<file path="config.mk">
export PLATFORM = asap7
export DESIGN_NAME = fetch_stage
export DESIGN_NICKNAME = d
export VERILOG_FILES = /design/src/rtl/fetch_stage_pkg.sv /design/src/rtl/fetch_stage_halt_drain_ctrl.sv /design/src/rtl/fetch_stage.sv
export SDC_FILE = /design/constraint.sdc
export NUM_CORES = 1
export LEC_CHECK = 0
export BUFFER_PORTS_ARGS = -buffer_cell BUFx4_ASAP7_75t_R
export CORE_ASPECT_RATIO = 2
export CORE_MARGIN = 1
export CORE_UTILIZATION = 59
export CORNER = TC
export DETAILED_ROUTE_END_ITERATION = 12
export GPL_TIMING_DRIVEN = 0
export PLACE_DENSITY = 0.88
export REMOVE_ABC_BUFFERS = 1
export SYNTH_ARGS = -nofsm -noshare
export SYNTH_HDL_FRONTEND = slang
export SYNTH_SLANG_ARGS = --single-unit
</file>
<file path="constraint.sdc">
# times in ps, capacitances in fF
create_clock -name clk -period 875 [get_ports clk]
set_clock_uncertainty 15 [all_clocks]
set_input_delay 43.75 -clock clk [delete_from_list [all_inputs] [get_ports clk]]
set_output_delay 43.75 -clock clk [all_outputs]
set_load 0.5 [all_outputs]
</file>
<file path="src/rtl/fetch_stage_pkg.sv">
// Shared constants, opcode values and FSM state encoding for the fetch stage
// and the halt/drain controller.
package fetch_stage_pkg;

  localparam logic [31:0] NOP_INSTR = 32'h0000_0013;
  localparam logic [31:0] HALT_WORD = 32'hFFFF_FFFF;

  localparam logic [6:0] OPC_R      = 7'b0110011;
  localparam logic [6:0] OPC_LOAD   = 7'b0000011;
  localparam logic [6:0] OPC_STORE  = 7'b0100011;
  localparam logic [6:0] OPC_BRANCH = 7'b1100011;
  localparam logic [6:0] OPC_OP_IMM = 7'b0010011;

  typedef enum logic [1:0] {
    ST_RUN   = 2'd0,
    ST_DRAIN = 2'd1,
    ST_DONE  = 2'd2
  } fetch_state_t;

endpackage

</file>
<file path="src/rtl/fetch_stage_halt_drain_ctrl.sv">
// Halt/drain FSM: after a halt word is seen, counts non-stalled drain cycles
// and then raises a sticky end_program. A redirect during drain squashes the halt.
import fetch_stage_pkg::*;

module halt_drain_ctrl #(
  parameter int DRAIN_CYCLES = 4
) (
  input  logic         clk,
  input  logic         reset,
  input  logic         halt_seen,
  input  logic         stall,
  input  logic         branch_taken,
  output logic         fetch_enable,
  output logic         end_program,
  output fetch_state_t state
);

  localparam int CW = $clog2(DRAIN_CYCLES) + 1;
  localparam logic [CW-1:0] DRAIN_LOAD = CW'(DRAIN_CYCLES - 1);

  fetch_state_t  state_nxt;
  logic [CW-1:0] cnt;
  logic [CW-1:0] cnt_nxt;
  logic          end_nxt;

  always_ff @(posedge clk) begin
    if (reset) begin
      state       <= ST_RUN;
      cnt         <= '0;
      end_program <= 1'b0;
    end else begin
      state       <= state_nxt;
      cnt         <= cnt_nxt;
      end_program <= end_nxt;
    end
  end

  always_comb begin
    state_nxt = state;
    cnt_nxt   = cnt;
    end_nxt   = end_program;
    case (state)
      ST_RUN: begin
        if (halt_seen && !stall && !branch_taken) begin
          state_nxt = ST_DRAIN;
          cnt_nxt   = DRAIN_LOAD;
        end
      end
      ST_DRAIN: begin
        // An older branch resolving here means the halt was on a wrong path.
        if (branch_taken) begin
          state_nxt = ST_RUN;
          cnt_nxt   = '0;
        end else if (!stall) begin
          if (cnt == '0) begin
            state_nxt = ST_DONE;
            end_nxt   = 1'b1;
          end else begin
            cnt_nxt = cnt - 1'b1;
          end
        end
      end
      ST_DONE: end_nxt = 1'b1;
      default: state_nxt = ST_RUN;
    endcase
  end

  assign fetch_enable = (state == ST_RUN);

endmodule

</file>
<file path="src/rtl/fetch_stage.sv">
// IF stage: owns the PC, addresses imem, and fills the IF/ID latch while
// honouring stalls, branch redirects and the halt/drain sequence.
import fetch_stage_pkg::*;

module fetch_stage #(
  parameter int               XLEN         = 64,
  parameter logic [XLEN-1:0]  RESET_PC     = '0,
  parameter logic [31:0]      NOP_WORD     = NOP_INSTR,
  parameter logic [31:0]      HALT_VALUE   = HALT_WORD,
  parameter int               DRAIN_CYCLES = 4
) (
  input  logic             clk,
  input  logic             reset,
  input  logic             stall,
  input  logic             branch_taken,
  input  logic [XLEN-1:0]  branch_target,
  input  logic [31:0]      imem_rdata,
  output logic [XLEN-1:0]  imem_addr,
  output logic [XLEN-1:0]  if_id_pc,
  output logic [31:0]      if_id_instr,
  output logic             if_id_valid,
  output logic             end_program,
  output logic [31:0]      fetch_cycles
);

  logic [XLEN-1:0] pc;
  logic [XLEN-1:0] target_aligned;
  logic            fetch_enable;
  logic            halt_seen;
  fetch_state_t    state;

  assign imem_addr      = pc;
  assign target_aligned = branch_target & ~XLEN'(3);
  // Halt decode only counts on an edge that would otherwise advance the PC.
  assign halt_seen      = fetch_enable && !stall && !branch_taken &&
                          (imem_rdata == HALT_VALUE);

  halt_drain_ctrl #(
    .DRAIN_CYCLES (DRAIN_CYCLES)
  ) u_ctrl (
    .clk          (clk),
    .reset        (reset),
    .halt_seen    (halt_seen),
    .stall        (stall),
    .branch_taken (branch_taken),
    .fetch_enable (fetch_enable),
    .end_program  (end_program),
    .state        (state)
  );

  // if_id_valid qualifies the latch contents; stall holds both the PC and the
  // latch, and a redirect overrides stall by loading a bubble.
  always_ff @(posedge clk) begin
    if (reset) begin
      pc          <= RESET_PC;
      if_id_pc    <= '0;
      if_id_instr <= NOP_WORD;
      if_id_valid <= 1'b0;
    end else if (fetch_enable) begin
      if (branch_taken) begin
        pc          <= target_aligned;
        if_id_instr <= NOP_WORD;
        if_id_valid <= 1'b0;
      end else if (stall) begin
        pc <= pc;
      end else if (imem_rdata == HALT_VALUE) begin
        if_id_instr <= NOP_WORD;
        if_id_valid <= 1'b0;
      end else begin
        if_id_pc    <= pc;
        if_id_instr <= imem_rdata;
        if_id_valid <= 1'b1;
        pc          <= pc + XLEN'(4);
      end
    end else if (state == ST_DRAIN) begin
      if (branch_taken) pc <= target_aligned;
      if_id_instr <= NOP_WORD;
      if_id_valid <= 1'b0;
    end
  end

  always_ff @(posedge clk) begin
    if (reset) begin
      fetch_cycles <= '0;
    end else if (state != ST_DONE) begin
      fetch_cycles <= fetch_cycles + 32'd1;
    end
  end

endmodule

</file>
<file path="asap7_excerpts/config.mk">
# From asap7/config.mk (excerpt)
# A value set with ?= is a default, which the design's own settings replace.
export DONT_USE_CELLS          = *x1p*_ASAP7* *xp*_ASAP7*
export DONT_USE_CELLS          += SDF* ICG*
export IO_PLACER_H             ?= M4
export IO_PLACER_V             ?= M5
export MIN_ROUTING_LAYER       ?= M2
export MIN_CLK_ROUTING_LAYER   ?= M4
export MAX_ROUTING_LAYER       ?= M7
</file>
<file path="asap7_excerpts/tech.lef">
# From asap7/lef/asap7_tech_1x_201209.lef (excerpt)
LAYER M2
  TYPE ROUTING ;
  DIRECTION HORIZONTAL ;
  WIDTH 0.018 ;
  PITCH 0.045 0.036 ;
END M2
LAYER M3
  TYPE ROUTING ;
  DIRECTION VERTICAL ;
  PITCH 0.036 ;
  WIDTH 0.018 ;
END M3
LAYER M4
  TYPE ROUTING ;
  DIRECTION HORIZONTAL ;
  PITCH 0.048 ;
  WIDTH 0.024 ;
END M4
LAYER M5
  TYPE ROUTING ;
  DIRECTION VERTICAL ;
  PITCH 0.048 ;
  WIDTH 0.024 ;
END M5
LAYER M6
  TYPE ROUTING ;
  DIRECTION HORIZONTAL ;
  PITCH 0.064 ;
  WIDTH 0.032 ;
END M6
LAYER M7
  TYPE ROUTING ;
  DIRECTION VERTICAL ;
  PITCH 0.064 ;
  WIDTH 0.032 ;
  TYPE ROUTING ;
  DIRECTION VERTICAL ;
END M7
# From asap7/lef/asap7sc7p5t_28_R_1x_220121a.lef (excerpt)
SITE asap7sc7p5t
  CLASS CORE ;
  SIZE 0.054 BY 0.270 ;
END asap7sc7p5t
</file>
<file path="asap7_excerpts/setRC.tcl">
# From asap7/setRC.tcl (excerpt)
# Resistance in kohm and capacitance in fF, per um of wire. Final timing uses extracted values instead.
set_layer_rc -layer M2 -resistance 4.62311E-02 -capacitance 1.84542E-01
set_layer_rc -layer M3 -resistance 3.63251E-02 -capacitance 1.53955E-01
set_layer_rc -layer M4 -resistance 2.03083E-02 -capacitance 1.89434E-01
set_layer_rc -layer M5 -resistance 1.93005E-02 -capacitance 1.71593E-01
set_layer_rc -layer M6 -resistance 1.18619E-02 -capacitance 1.76146E-01
set_layer_rc -layer M7 -resistance 1.25311E-02 -capacitance 1.47030E-01
set_wire_rc -signal -resistance 3.23151E-02 -capacitance 1.73323E-01
set_wire_rc -clock -resistance 5.13971E-02 -capacitance 1.44549E-01
</file>
<file path="asap7_excerpts/cells.lib">
/* Parts of the Liberty data used for synthesis and timing (excerpt, values as in the source). It
   holds, for a selection of cell families, the type with the most total area after synthesis (run
   1). It also covers part of the worst setup path after synthesis (run 1). Some of that path's arcs
   have their delay table, with only the index points near the path's slews and loads. The other
   tables are samples, cut to their first index points. Units and nominal conditions, the same in
   each file, are given once. Other cells, attributes and tables are omitted. */
/* asap7/lib/NLDM/asap7sc7p5t_AO_RVT_TT_nldm_211120.lib.gz */
library (asap7sc7p5t_AO_RVT_TT_nldm_211120) {
  delay_model : table_lookup;
  capacitive_load_unit (1,ff);
  leakage_power_unit : "1pW";
  time_unit : "1ps";
  voltage_unit : "1V";
  nom_temperature : 25;
  nom_voltage : 0.7;
  operating_conditions (PVT_0P7V_25C) {
    process : 1;
    temperature : 25;
    voltage : 0.7;
  }
  cell (AO21x1_ASAP7_75t_R) {
    area : 0.08748;
    leakage_power () {
      value : 121.333;
    }
    pin (Y) {
      direction : output;
      function : "(A1 * A2) + (B)";
    }
    pin (A1) {
      direction : input;
      capacitance : 0.556025;
    }
    pin (A2) {
      direction : input;
      capacitance : 0.57002;
    }
    pin (B) {
      direction : input;
      capacitance : 0.570737;
    }
  }
}
/* asap7/lib/NLDM/asap7sc7p5t_INVBUF_RVT_TT_nldm_220122.lib.gz */
library (asap7sc7p5t_INVBUF_RVT_TT_nldm_211120) {
  lu_table_template (delay_template_7x7_x1) {
    variable_1 : input_net_transition;
    variable_2 : total_output_net_capacitance;
  }
  cell (BUFx4f_ASAP7_75t_R) {
    area : 0.11664;
    pin (Y) {
      direction : output;
      function : "A";
      timing () {
        related_pin : "A";
        timing_sense : positive_unate;
        timing_type : combinational;
        cell_fall (delay_template_7x7_x1) {
          index_1 ("10, 20, 40");
          index_2 ("5.76, 11.52");
          values ( \
            "22.2991, 27.5197", \
            "25.9408, 31.1485", \
            "32.2832, 37.5894" \
          );
        }
      }
    }
    pin (A) {
      direction : input;
      capacitance : 1.00419;
    }
  }
}
/* asap7/lib/NLDM/asap7sc7p5t_SEQ_RVT_TT_nldm_220123.lib */
library (asap7sc7p5t_SEQ_RVT_TT_nldm_220123) {
  lu_table_template (delay_template_7x7) {
    variable_1 : input_net_transition;
    variable_2 : total_output_net_capacitance;
  }
  power_lut_template (passive_power_template_7x1) {
    variable_1 : input_transition_time;
  }
  cell (DFFHQNx1_ASAP7_75t_R) {
    area : 0.2916;
    leakage_power () {
      value : 229.737;
    }
    pin (QN) {
      direction : output;
      function : "IQN";
      timing () {
        related_pin : "CLK";
        timing_sense : non_unate;
        timing_type : rising_edge;
        cell_fall (delay_template_7x7) {
          index_1 ("5, 10");
          index_2 ("1.44, 2.88, 5.76");
          values ( \
            "50.6291, 58.9449, 71.3712", \
            "52.3665, 60.6831, 73.1098" \
          );
        }
      }
    }
    pin (CLK) {
      direction : input;
      capacitance : 0.474736;
      internal_power () {
        when : "(!D * !QN)";
        fall_power (passive_power_template_7x1) {
          index_1 ("5, 10");
          values ( \
            "0.573837, 0.570405" \
          );
        }
      }
    }
    pin (D) {
      direction : input;
      capacitance : 0.558822;
    }
    ff (IQN,IQNN) {
      clocked_on : "CLK";
      next_state : "!D";
    }
  }
}
/* asap7/lib/NLDM/asap7sc7p5t_SIMPLE_RVT_TT_nldm_211120.lib.gz */
library (asap7sc7p5t_SIMPLE_RVT_TT_nldm_211120) {
  lu_table_template (delay_template_7x7_x1) {
    variable_1 : input_net_transition;
    variable_2 : total_output_net_capacitance;
  }
  cell (AND3x1_ASAP7_75t_R) {
    area : 0.08748;
    pin (Y) {
      direction : output;
      function : "(A * B * C)";
      timing () {
        related_pin : "C";
        timing_sense : positive_unate;
        timing_type : combinational;
        cell_rise (delay_template_7x7_x1) {
          index_1 ("10, 20, 40");
          index_2 ("0.72, 1.44");
          values ( \
            "24.2844, 28.0267", \
            "26.0358, 29.7683", \
            "28.9377, 32.7618" \
          );
        }
      }
    }
    pin (A) {
      direction : input;
      capacitance : 0.589755;
    }
    pin (B) {
      direction : input;
      capacitance : 0.553015;
    }
    pin (C) {
      direction : input;
      capacitance : 0.55229;
    }
  }
  cell (NAND2x1_ASAP7_75t_R) {
    area : 0.08748;
    pin (Y) {
      direction : output;
      function : "(!A) + (!B)";
      timing () {
        related_pin : "B";
        timing_sense : negative_unate;
        timing_type : combinational;
        cell_rise (delay_template_7x7_x1) {
          index_1 ("5, 10, 20");
          index_2 ("0.72, 1.44");
          values ( \
            "8.419, 11.4826", \
            "10.162, 13.1686", \
            "13.3084, 16.7799" \
          );
        }
      }
    }
    pin (A) {
      direction : input;
      capacitance : 0.990183;
    }
    pin (B) {
      direction : input;
      capacitance : 0.990331;
    }
  }
  cell (OR3x1_ASAP7_75t_R) {
    area : 0.08748;
    leakage_power () {
      value : 98.7865;
    }
    pin (Y) {
      direction : output;
      function : "(A) + (B) + (C)";
    }
    pin (A) {
      direction : input;
      capacitance : 0.591509;
    }
    pin (B) {
      direction : input;
      capacitance : 0.553062;
    }
    pin (C) {
      direction : input;
      capacitance : 0.553348;
    }
  }
  cell (OR5x1_ASAP7_75t_R) {
    area : 0.11664;
    pin (Y) {
      direction : output;
      function : "(A) + (B) + (C) + (D) + (E)";
      timing () {
        related_pin : "E";
        timing_sense : positive_unate;
        timing_type : combinational;
        cell_fall (delay_template_7x7_x1) {
          index_1 ("10, 20");
          index_2 ("1.44, 2.88");
          values ( \
            "51.051, 58.3369", \
            "52.9409, 60.2208" \
          );
        }
      }
    }
    pin (A) {
      direction : input;
      capacitance : 0.516661;
    }
    pin (B) {
      direction : input;
      capacitance : 0.469667;
    }
    pin (C) {
      direction : input;
      capacitance : 0.468006;
    }
    pin (D) {
      direction : input;
      capacitance : 0.468636;
    }
    pin (E) {
      direction : input;
      capacitance : 0.505944;
    }
  }
}
</file>
* The excerpt's cells in the synthesized netlist (run 1) *
cells by type
  library cell      number  total area (sq um)
  DFFHQNx1          195     56.862
  AO21x1            116     10.148
  OR3x1             114     9.973
  NAND2x1           87      7.611
  AND3x1            42      3.674
  OR5x1             22      2.566
  BUFx4f            1       0.117
  other types (27)  713     59.938
  total             1290    150.888

* Worst setup path after synthesis (run 1), arc by arc *
OpenSTA, ideal clock, no wires.

launch
  kind = register to register
  launch clock arrival = 0.0 ps

arcs
  library cell  timing arc  edges         input transition (ps)  fanout  load (fF)  cell delay (ps)
  DFFHQNx1      CLK -> QN   rise -> fall  0.0                    5       3.26       58.9
  OR4x1         A -> Y      fall -> fall  37.4                   2       1.03       41.6
  OR5x1         E -> Y      fall -> fall  16.5                   3       1.63       53.2
  OR3x1         B -> Y      fall -> fall  23.0                   6       3.71       44.1
  OR3x1         B -> Y      fall -> fall  31.4                   5       3.14       44.0
  BUFx4f        A -> Y      fall -> fall  28.2                   10      7.23       29.9
  OR4x1         D -> Y      fall -> fall  17.1                   2       1.53       43.5
  NAND2x1       B -> Y      fall -> rise  19.9                   1       0.55       12.5
  AND3x1        C -> Y      rise -> rise  17.0                   1       0.56       24.7

at the end point
  data arrival time = 352.4 ps
  data required time = 839.7 ps
  setup slack = 487.3 ps

==> results.tsv, run 1 <==
stage	metric	value	unit
pwr	peak supply drop	3.55	mV
global_route	first-pass GRT wire length	6480	um
cells_and_area	ant diodes	0	
clock_tree	CTS max path bufs	2	
detailed_routing	post-route ant nets	0	
yosys	sequential-to-total area share from yosys stat	37.7	%
yosys	dominant cell type by area after synthesis	DFFHQNx1	
global_route	gr ovfl total	0	
setup_path	Max FO, Critical Path	31	
detailed_routing	starting DRC count in detailed routing	311	
pwr	power density cells	3660	nW/um^2
die	Die ar.	328	um^2
global_route	global-route usage over all layers	15.4	%
timing	fmax	2080	MHz
clock_tree	clock slew at reported path FFs	14	ps
clock_tree	CTS H-tree lvls	4	
clock_tree	PostCTS Resize Cnt	0	
setup_path	CP Launch Type	flop	
yosys	post-synth cell types	34	
setup_path	kind of critical path	flop to flop	
die	Core ar.	252	um^2
global_route	largest net degree at the start of global routing	66	
yosys	Seq cells post-synth	195	
detailed_routing	drt wl/cell	2.39	um
setup_path	crit path from	u_ctrl.state[1]	
setup_path	WP data arrival	539	ps
worst_hold_path	Hold WC Path Type	input port to flop	
setup_path	R2R Path Start	u_ctrl.state[1]	
clock_tree	Num CTS Buffers	17	
yosys	Area contributors post-synth	DFFHQNx1 (38%), AO21x1 (6.7%), OR3x1 (6.6%), INVx1 (6.3%), OA211x2 (5.6%)	
die	row count	83	
detailed_routing	vias	13500	
clock_tree	Clock Latency Late Sink	82	ps
setup_path	end of the critical path	if_id_instr[26]	
placement	routability congestion estimate	0.594	
yosys	Syn Area/Cell	0.117	um^2
timing	max-slew violation count	0	
detailed_routing	M4 WL	485	um
setup_path	reg2reg end	if_id_instr[26]	
cells_and_area	final net count	1705	
die	I/O pin count	294	
clock_tree	Clock Tree Root	BUFx8	
clock_tree	CTS tree	built	
timing	Tcrit/Tclk final	54.9	%
detailed_routing	drt pass-1 iters	4	
placement	# port buffers	287	
detailed_routing	routed wire length	4270	um
cells_and_area	Layout Area Growth over Synthesis	30.1	%
clock_tree	CTS Sinks	195	
placement	Detailed Place HPWL	3060	um
yosys	most common cell in the synthesized netlist	INVx1	
yosys	Synth Warn #	1	
die	die width	13.3	um
timing	Fin Hold WS	3.73	ps
pwr	total power	0.000718	W
global_route	vias in the first global route	12400	
cells_and_area	fraction of layout instances using a drive strength above 1	37.4	%
yosys	gate count of the mapped netlist	1290	
timing	RSZ-0062 raised after global routing	no	
die	Initial Util	59.9	%
die	die height	24.6	um
setup_path	FF-to-FF path depth	11	
setup_path	CP required	934	ps
detailed_routing	Vias/cell	7.55	
setup_path	crit path capture type	flop	
pwr	Leak Pwr	193	nW
yosys	ys flop type	DFFHQNx1	
detailed_routing	DRT M2 WL	1290	um
timing	Finish-stage setup viols	0	
outcome	status	completed	
detailed_routing	DR WL M3	2260	um
timing	Final min period	480	ps
detailed_routing	DRC	0	
cells_and_area	Fill cells	1176	
yosys	Synth top cells by count	INVx1 (219), DFFHQNx1 (195), AO21x1 (116)	
timing	Worst slew margin	16.8	%
yosys	top-area cell type share of the netlist area	37.7	%
timing	Worst Max-Slew Pin Slew	266	ps
run	Max Cap Viol	0	
timing	final hold violation count	0	
yosys	Mapped Area	151	um^2
yosys	ys async rst share	0	%
setup_path	reg2reg setup slack	395	ps
==> cell type report <==
cell class                      count  area, um^2  share of cell area (%)
Timing Repair Buffer              380        38.2                    19.5
Multi-Input combinational cell    788        78.0                    39.8
Sequential cell                   195        56.9                    29.0
Clock inverter                      5       0.437                   0.223
Tie cell                            4       0.175                  0.0892
Inverter                          219        9.61                    4.90
Clock buffer                       27        8.11                    4.13
Tap cell                          166        4.84                    2.47
==> worst min path at each step <==
stage | cells after the start | endpoint | start | slack [ps]
after CTS | 4 | imem_addr[8] | branch_target[8] | 0.4
after floorplan | 1 | fetch_cycles[29] | reset | 23
after detailed placement | 1 | imem_addr[63] | imem_addr[63] | 45
after global placement | 1 | imem_addr[63] | imem_addr[63] | 43
after global routing | 4 | imem_addr[14] | branch_target[14] | 1
final | 4 | imem_addr[14] | branch_target[14] | 4
==> state kept, by name, indices dropped and copies added, names as in the netlist <==
| signal | cells |
|---|---|
| u_ctrl.cnt | 3 |
| imem_addr | 62 |
| fetch_cycles | 32 |
| u_ctrl.end_program | 1 |
| if_id_pc | 62 |
| if_id_valid | 1 |
| if_id_instr | 32 |
| u_ctrl.state | 2 |
==> cells by family after synthesis <==
family	share of synthesized area [%]
buf+inv	10.6
simple gates	28.5
flops	37.7
other cells	0.0290
compound gates	22.5
xor+xnor	0.647
==> metal layers <==
| layer | share of wire [%] | vias to the layer above | track usage [%] |
|---|---|---|---|
| M7 | 0 | - | 0 |
| M5 | 5.3 | 2 | 5.87 |
| M2 | 30 | 7182 | 29.4 |
| M3 | 53 | 1052 | 34.2 |
| M1 | - | 5029 | - |
| M4 | 11 | 202 | 5.34 |
| M6 | 0 | 0 | 0 |
==> power breakdown <==
group | total (W) | internal (W) | switching (W) | leakage [nW]
clock network | 0.000313 | 0.000201 | 0.000112 | 13.3
registers | 0.000292 | 0.000281 | 0.0000112 | 43.5
logic | 0.000113 | 0.0000636 | 0.0000492 | 136
total | 0.000718 | 0.000545 | 0.000173 | 193
==> critical path, stage by stage, from the launching register on <==
cell      delay [ps]
DFFHQNx1          77
AND2x2            41
NAND2x1           44
BUFx6f            39
BUFx6f            27
AO21x2            31
BUFx16f           30
NOR2x1            30
BUFx10            44
BUFx10            30
AO21x1            27
AND2x2            20
==> timing repair <==
item / 4_1_cts / 5_1_grt
endpoints found under the hold margin: 76 / 2
hold buffers: 77 / 2
setup buffers: 0 / 0
==> placed cells by master, fill, tap and decap left out, types with 5 or more instances in the layout <==
master      n
AO32x1     20
AND3x1     42
BUFx2      79
OR2x2      34
NOR2x1     49
BUFx4     287
INVx1     218
OAI22x1    10
BUFx24      5
AOI21x1    29
AO221x1     5
OR4x1      50
NAND2x1    87
AND4x1      9
AO21x1    115
BUFx16f    18
OA21x2     21
OAI21x1    21
DFFHQNx1  195
XNOR2x2     5
AO22x1     10
AND2x2     51
NOR3x1      5
OR3x1     114
OA211x2    72
OR5x1      22
BUFx10     10
==> through the flow <==
stage / worst slack [ps] / std cells / setup TNS, ps / area [um^2] / utilization (%)
3_5_place_dp: 353 / 1673 / 0 / 182 / 72.3
5_1_grt: 385 / 1784 / 0 / 196 / 78.0
6_report: 395 / 1784 / 0 / 196 / 78.0
2_1_floorplan: -31.2 / 1206 / -2094 / 145 / -
3_3_place_gp: -359 / 1659 / -27879 / 179 / 71.0
4_1_cts: 408 / 1782 / 0 / 196 / 77.9
Power figures use the tool's default switching activity.
==> run 2: changes to the inputs <==
Settings changed: ABC_AREA set to 1, CORE_UTILIZATION 59 to 51, PLACE_DENSITY 0.88 to 0.79.
Clock period 875 ps to 440 ps, I/O delays scaled along.
==> run 2 against run 1 <==
  * The flow now finishes with violations (hold timing)
  * Cell area is 20% higher
  * Area after synthesis is 16% higher
  * Global-route usage down 1.9 points
  * Sequential power rose by 100%
  * Routed wire length up 12%
  * Via count rose by 7.7%
  * Clock power grew 89%
  * Synthesized cell count increased by 20%
  * Sequential share of layout area shrank 4.9 points
  * Worst setup slack worse by 380 ps
  * Critical endpoint is now imem_addr[22]
==> results.tsv, run 2 <==
stage	metric	value	unit
setup_path	reg2reg setup slack	12	ps
cells_and_area	final cell count without fillers	2223	
timing	Fin Hold WS	-0.784	ps
die	row count	96	
cells_and_area	most common cell after layout, fill and taps aside	BUFx4	
global_route	global-route usage over all layers	13.5	%
placement	Detailed Place HPWL	3680	um
detailed_routing	routed wire length	4800	um
global_route	first-pass GRT wire length	7290	um
yosys	top-area cell type share of the netlist area	32.5	%
worst_hold_path	Hold WC Path Type	input port to flop	
yosys	Synth Warn #	1	
pwr	total power	0.00147	W
setup_path	CP Launch Type	flop	
die	Core ar.	339	um^2
detailed_routing	post-route ant nets	0	
yosys	gate count of the mapped netlist	1545	
yosys	Synth top cells by count	NOR2x1 (230), NAND2x1 (224), INVx1 (221)	
setup_path	max incr delay on CP	73	ps
cells_and_area	most frequent cells in the layout	BUFx4 (287), NOR2x1 (229), NAND2x1 (224)	
placement	# port buffers	287	
setup_path	cells along the critical path	AND3x2 -> BUFx6f -> BUFx10 -> BUFx10 -> INVx2 -> BUFx16f -> BUFx16f -> OA21x2 -> AOI21x1	
clock_tree	Clock Tree Root	BUFx8	
timing	Worst Max-Slew Pin Slew	257	ps
cells_and_area	ant diodes	0	
clock_tree	CTS max path bufs	2	
cells_and_area	fin area	236	um^2
setup_path	Crit-path slowest cell	DFFHQNx2	
yosys	Seq cells post-synth	195	
pwr	Leak Pwr	216	nW
setup_path	Max FO, Critical Path	31	
cells_and_area	Layout Area Growth over Synthesis	35.0	%
timing	Finish-stage setup viols	0	
setup_path	CP required	494	ps
timing	fmax	2340	MHz
yosys	ys async rst share	0	%
detailed_routing	drt pass-1 iters	4	
detailed_routing	vias	14500	
setup_path	crit-path leading delay family	buffers and inverters	
clock_tree	CTS tree	built	
timing	max-slew violation count	0	
cells_and_area	final net count	2118	
global_route	largest net degree at the start of global routing	52	
die	I/O pin count	294	
detailed_routing	starting DRC count in detailed routing	248	
setup_path	crit path capture type	flop	
detailed_routing	drt wl/cell	2.16	um
clock_tree	clock slew at reported path FFs	21	ps
timing	Final min period	428	ps
yosys	post-synth cell types	33	
timing	Tcrit/Tclk final	97.2	%
cells_and_area	footprint of the multi-input gates	102	um^2
setup_path	kind of critical path	flop to flop	
placement	cell count after placement	1974	
yosys	ys flop type	DFFHQNx1	
setup_path	WP data arrival	482	ps
yosys	Area contributors post-synth	DFFHQNx1 (32%), NOR2x1 (11%), NAND2x1 (11%), AOI21x1 (10%), AO21x1 (7.2%)	
clock_tree	CTS Sinks	195	
yosys	Mapped Area	175	um^2
pwr	power density cells	6220	nW/um^2
pwr	peak supply drop	3.56	mV
yosys	most common cell in the synthesized netlist	NOR2x1	
run	Max Cap Viol	0	
die	die width	15.1	um
outcome	status	finished, violations left	
cells_and_area	fraction of layout instances using a drive strength above 1	36.4	%
timing	final hold violation count	1	
detailed_routing	DRC	0	
die	Die ar.	426	um^2
timing	RSZ-0062 raised after global routing	no	
cells_and_area	Fill cells	1624	
die	die height	28.2	um
clock_tree	Num CTS Buffers	17	
cells_and_area	register area	56.9	um^2
timing	Worst slew margin	19.8	%
yosys	Syn Area/Cell	0.113	um^2
setup_path	CP Buf/Inv Count	6	
die	Initial Util	51.7	%
cells_and_area	final core utilization	69.7	%
placement	DP Area	210	um^2
global_route	vias in the first global route	14100	
clock_tree	Clock Latency Late Sink	89	ps
global_route	gr ovfl total	0	
yosys	dominant cell type by area after synthesis	DFFHQNx1	
placement	routability congestion estimate	0.627	
yosys	sequential-to-total area share from yosys stat	32.5	%
detailed_routing	Vias/cell	6.52	
outcome	failing checks	hold timing	
clock_tree	CTS H-tree lvls	4	
-- run 2: cell count changes in the layout (fill, tap and decap cells not counted), sizes merged, moves of 22 or more --
cell   delta
NOR2    +193
NAND2   +142
BUF     +140
AOI21   +128
OR3     -108
OA211    -68
OR4      -50
OR2      -35
AO21     +31
XOR2     +28
OAI21    +22
OR5      -22
-- run 2: logic make-up (layout without fill, tap and decap cells) --
logic type / after synthesis / in the layout / share of synthesized area [%]
flip-flops: 195 / 195 / 32.5
buffers and inverters: 310 / 792 / 9.42
AO/OA/AOI/OAI: 395 / 396 / 23.7
AND/OR/NAND/NOR: 615 / 615 / 31.7
XOR/XNOR: 29 / 29 / 2.66
other: 1 / 4 / 0.0250
-- run 2: final cells by class --
class                           count  area share, %
Multi-Input combinational cell   1040           43.1
Sequential cell                   195           24.1
Timing Repair Buffer              529           21.6
Inverter                          231           4.38
Clock buffer                       18           2.43
Tap cell                          192           2.37
Clock inverter                     14           1.94
Tie cell                            4         0.0741
-- run 2: per-layer routing --
| metal | global-route usage [%] | vias up | routed length, um | part of all wire (%) |
|---|---|---|---|---|
| M4 | 5.14 | 146 | 521 | 11 |
| M5 | 3.63 | 0 | 164 | 3.4 |
| M7 | 0 | - | 0 | 0 |
| M6 | 0 | 0 | 0 | 0 |
| M2 | 24.4 | 7727 | 1440 | 30 |
| M1 | - | 5762 | - | - |
| M3 | 31.9 | 868 | 2670 | 56 |
-- run 2: worst register-to-register path, stage delays in order, from the launching register on --
cell and delay [ps]:
DFFHQNx2 73, AND3x2 63, BUFx6f 39, BUFx10 34, BUFx10 33, INVx2 23, BUFx16f 28, BUFx16f 49
OA21x2 45, AOI21x1 12
-- run 2: timing repair --
action,CTS,global route
endpoints found under the setup margin,75,21
hold buffers,204,7
cloned,1,0
setup buffers,1,4
resized for setup,3,1
hold endpoints to repair,103,7
-- run 2: final timing paths --
kind / startpoint / to / cells after the start
setup / recovery: u_ctrl.state[0] / imem_addr[22] / 9
hold / removal: branch_target[21] / imem_addr[21] / 6
setup reg to reg: u_ctrl.state[0] / imem_addr[22] / 9
hold reg to reg: if_id_pc[3] / if_id_pc[3] / 1
-- run 2: per-stage QoR --
| stage | setup TNS, ps | worst slack (ps) |
|---|---|---|
| after global placement | -63794 | -679 |
| after floorplan | -34027 | -469 |
| after detailed placement | -3115 | -88.4 |
| after global routing | 0 | 8.43 |
| final | 0 | 12.2 |
| after CTS | 0 | 17.8 |
-- run 2: report_power, final --
group,switching [W],leakage (nW),internal (W)
Combinational,0.000125,160,0.000159
Sequential,0.0000341,43.7,0.000557
Clock,0.000279,12.2,0.000314
Total,0.000438,216,0.00103
==> run 3: changes to the inputs <==
Clock period 440 ps to 380 ps, I/O delays scaled along.
==> run 3 against run 2 <==
  * The flow now finishes without violations
  * Power rose by 16%
  * Critical endpoint is now imem_addr[23]
  * Fmax rose by 14%
  * First-iteration DRC count rose by 5.6%
  * Critical path type unchanged
  * Highest routed layer unchanged
  * Flip-flop and latch count unchanged
  * Largest power group unchanged
  * Largest cell class unchanged
==> results.tsv, run 3 (synthesized netlist as in run 2, its figures left out) <==
stage	metric	value	unit
timing	Finish-stage setup viols	0	
clock_tree	CTS max path bufs	2	
timing	max-slew violation count	0	
timing	Worst Max-Slew Pin Slew	263	ps
run	Max Cap Viol	0	
setup_path	kind of critical path	flop to flop	
cells_and_area	footprint of the multi-input gates	102	um^2
cells_and_area	Layout Area Growth over Synthesis	36.4	%
detailed_routing	vias	14700	
global_route	largest net degree at the start of global routing	52	
setup_path	WP data arrival	430	ps
pwr	total power	0.00171	W
cells_and_area	register area	56.9	um^2
pwr	power density cells	7150	nW/um^2
cells_and_area	most common cell after layout, fill and taps aside	BUFx4	
timing	final hold violation count	0	
detailed_routing	post-route ant nets	0	
clock_tree	clock slew at reported path FFs	18	ps
cells_and_area	fraction of layout instances using a drive strength above 1	37.3	%
clock_tree	CTS Sinks	195	
outcome	status	completed	
cells_and_area	Fill cells	1571	
clock_tree	CTS H-tree lvls	4	
global_route	global-route usage over all layers	13.8	%
timing	Setup WS post-layout	3.19	ps
setup_path	reg2reg setup slack	3	ps
worst_hold_path	Hold WC Path Type	input port to flop	
placement	pre-CTS setup slack	-148	ps
detailed_routing	drt pass-1 iters	4	
cells_and_area	most frequent cells in the layout	BUFx4 (287), BUFx2 (236), NOR2x1 (229)	
setup_path	Max FO, Critical Path	29	
detailed_routing	starting DRC count in detailed routing	262	
die	Initial Util	51.7	%
die	row count	96	
placement	# port buffers	287	
detailed_routing	routed wire length	4920	um
global_route	first-pass GRT wire length	7450	um
pwr	peak supply drop	4.14	mV
clock_tree	Num CTS Buffers	17	
detailed_routing	drt wl/cell	2.19	um
detailed_routing	DR WL M3	2740	um
timing	fmax	2650	MHz
timing	Worst slew margin	18.0	%
placement	Detailed Place HPWL	3680	um
pwr	Leak Pwr	219	nW
detailed_routing	DRT M2 WL	1440	um
detailed_routing	M4 WL	542	um
die	die width	15.1	um
placement	routability congestion estimate	0.627	
cells_and_area	final net count	2146	
detailed_routing	DRC	0	
timing	Final min period	377	ps
setup_path	crit path capture type	flop	
die	I/O pin count	294	
clock_tree	Clock Tree Root	BUFx8	
clock_tree	CTS tree	built	
global_route	gr ovfl total	0	
detailed_routing	Vias/cell	6.53	
die	die height	28.2	um
global_route	vias in the first global route	14400	
setup_path	CP Launch Type	flop	
cells_and_area	ant diodes	0	
setup_path	CP required	433	ps
die	Die ar.	426	um^2
timing	Tcrit/Tclk final	99.2	%
clock_tree	Clock Latency Late Sink	87	ps
die	Core ar.	339	um^2
run 3: cell types whose count changed in the layout (fill, tap and decap cells not counted), sizes merged:
| cell | before | now |
|---|---|---|
| BUF | 547 | 575 |
run 3: routing by layer:
metal  part of all wire, %  GRT usage, %  vias to the layer above
M4                      11          5.11                      153
M3                      56          32.6                      971
M6                       0             0                        0
M5                     4.0          4.20                        0
M2                      29          24.7                     7754
M7                       0             0                        -
M1                       -             -                     5818
run 3: area by class of cell:
cell class / count / area share [%]
Inverter: 231 / 4.37
Tie cell: 4 / 0.0733
Sequential cell: 195 / 23.8
Clock buffer: 18 / 2.41
Clock inverter: 14 / 1.92
Multi-Input combinational cell: 1040 / 42.7
Timing Repair Buffer: 557 / 22.3
Tap cell: 192 / 2.35
run 3: where the power goes:
part / internal, W / total (W) / leakage, nW / switching, W
registers: 0.000646 / 0.000685 / 43.8 / 0.0000396
logic: 0.000188 / 0.000335 / 163 / 0.000147
clock network: 0.000363 / 0.000686 / 12.2 / 0.000323
total: 0.00120 / 0.00171 / 219 / 0.000510
run 3: worst paths after layout:
path | startpoint | end | cells after the start
max | u_ctrl.state[0] | imem_addr[23] | 10
min | branch_taken | imem_addr[25] | 5
max reg2reg | u_ctrl.state[0] | imem_addr[23] | 10
min reg2reg | if_id_pc[41] | if_id_pc[41] | 1
run 3: worst max-delay path: stages, from the launching register on:
cell      delay, ps
DFFHQNx2         71
AND3x4           36
BUFx6f           23
BUFx10           30
BUFx10           32
INVx3            18
BUFx16f          25
BUFx16f          32
NAND2x1          12
OA21x2           19
AOI21x1          12
run 3: repair_timing:
action	in CTS	in global routing
setup buffers	4	3
hold buffers	227	9
gates cloned	1	1
pin swaps	1	0
setup endpoints to repair	124	66
resized for setup	6	6
endpoints found under the hold margin	108	9
run 3: stage by stage:
step                      hold WS [ps]  instance area [um^2]  utilization (%)  instances  TNS (ps)
final                             2.48                   239             70.5       2251         0
after global routing             0.421                   239             70.5       2251    -0.326
after CTS                        0.137                   237             70.1       2238         0
after detailed placement          38.1                   210             62.0       1974     -9057
after global placement            37.5                   204             60.2       1948    -74231
after floorplan                  -1.29                   169                -       1469    -43267
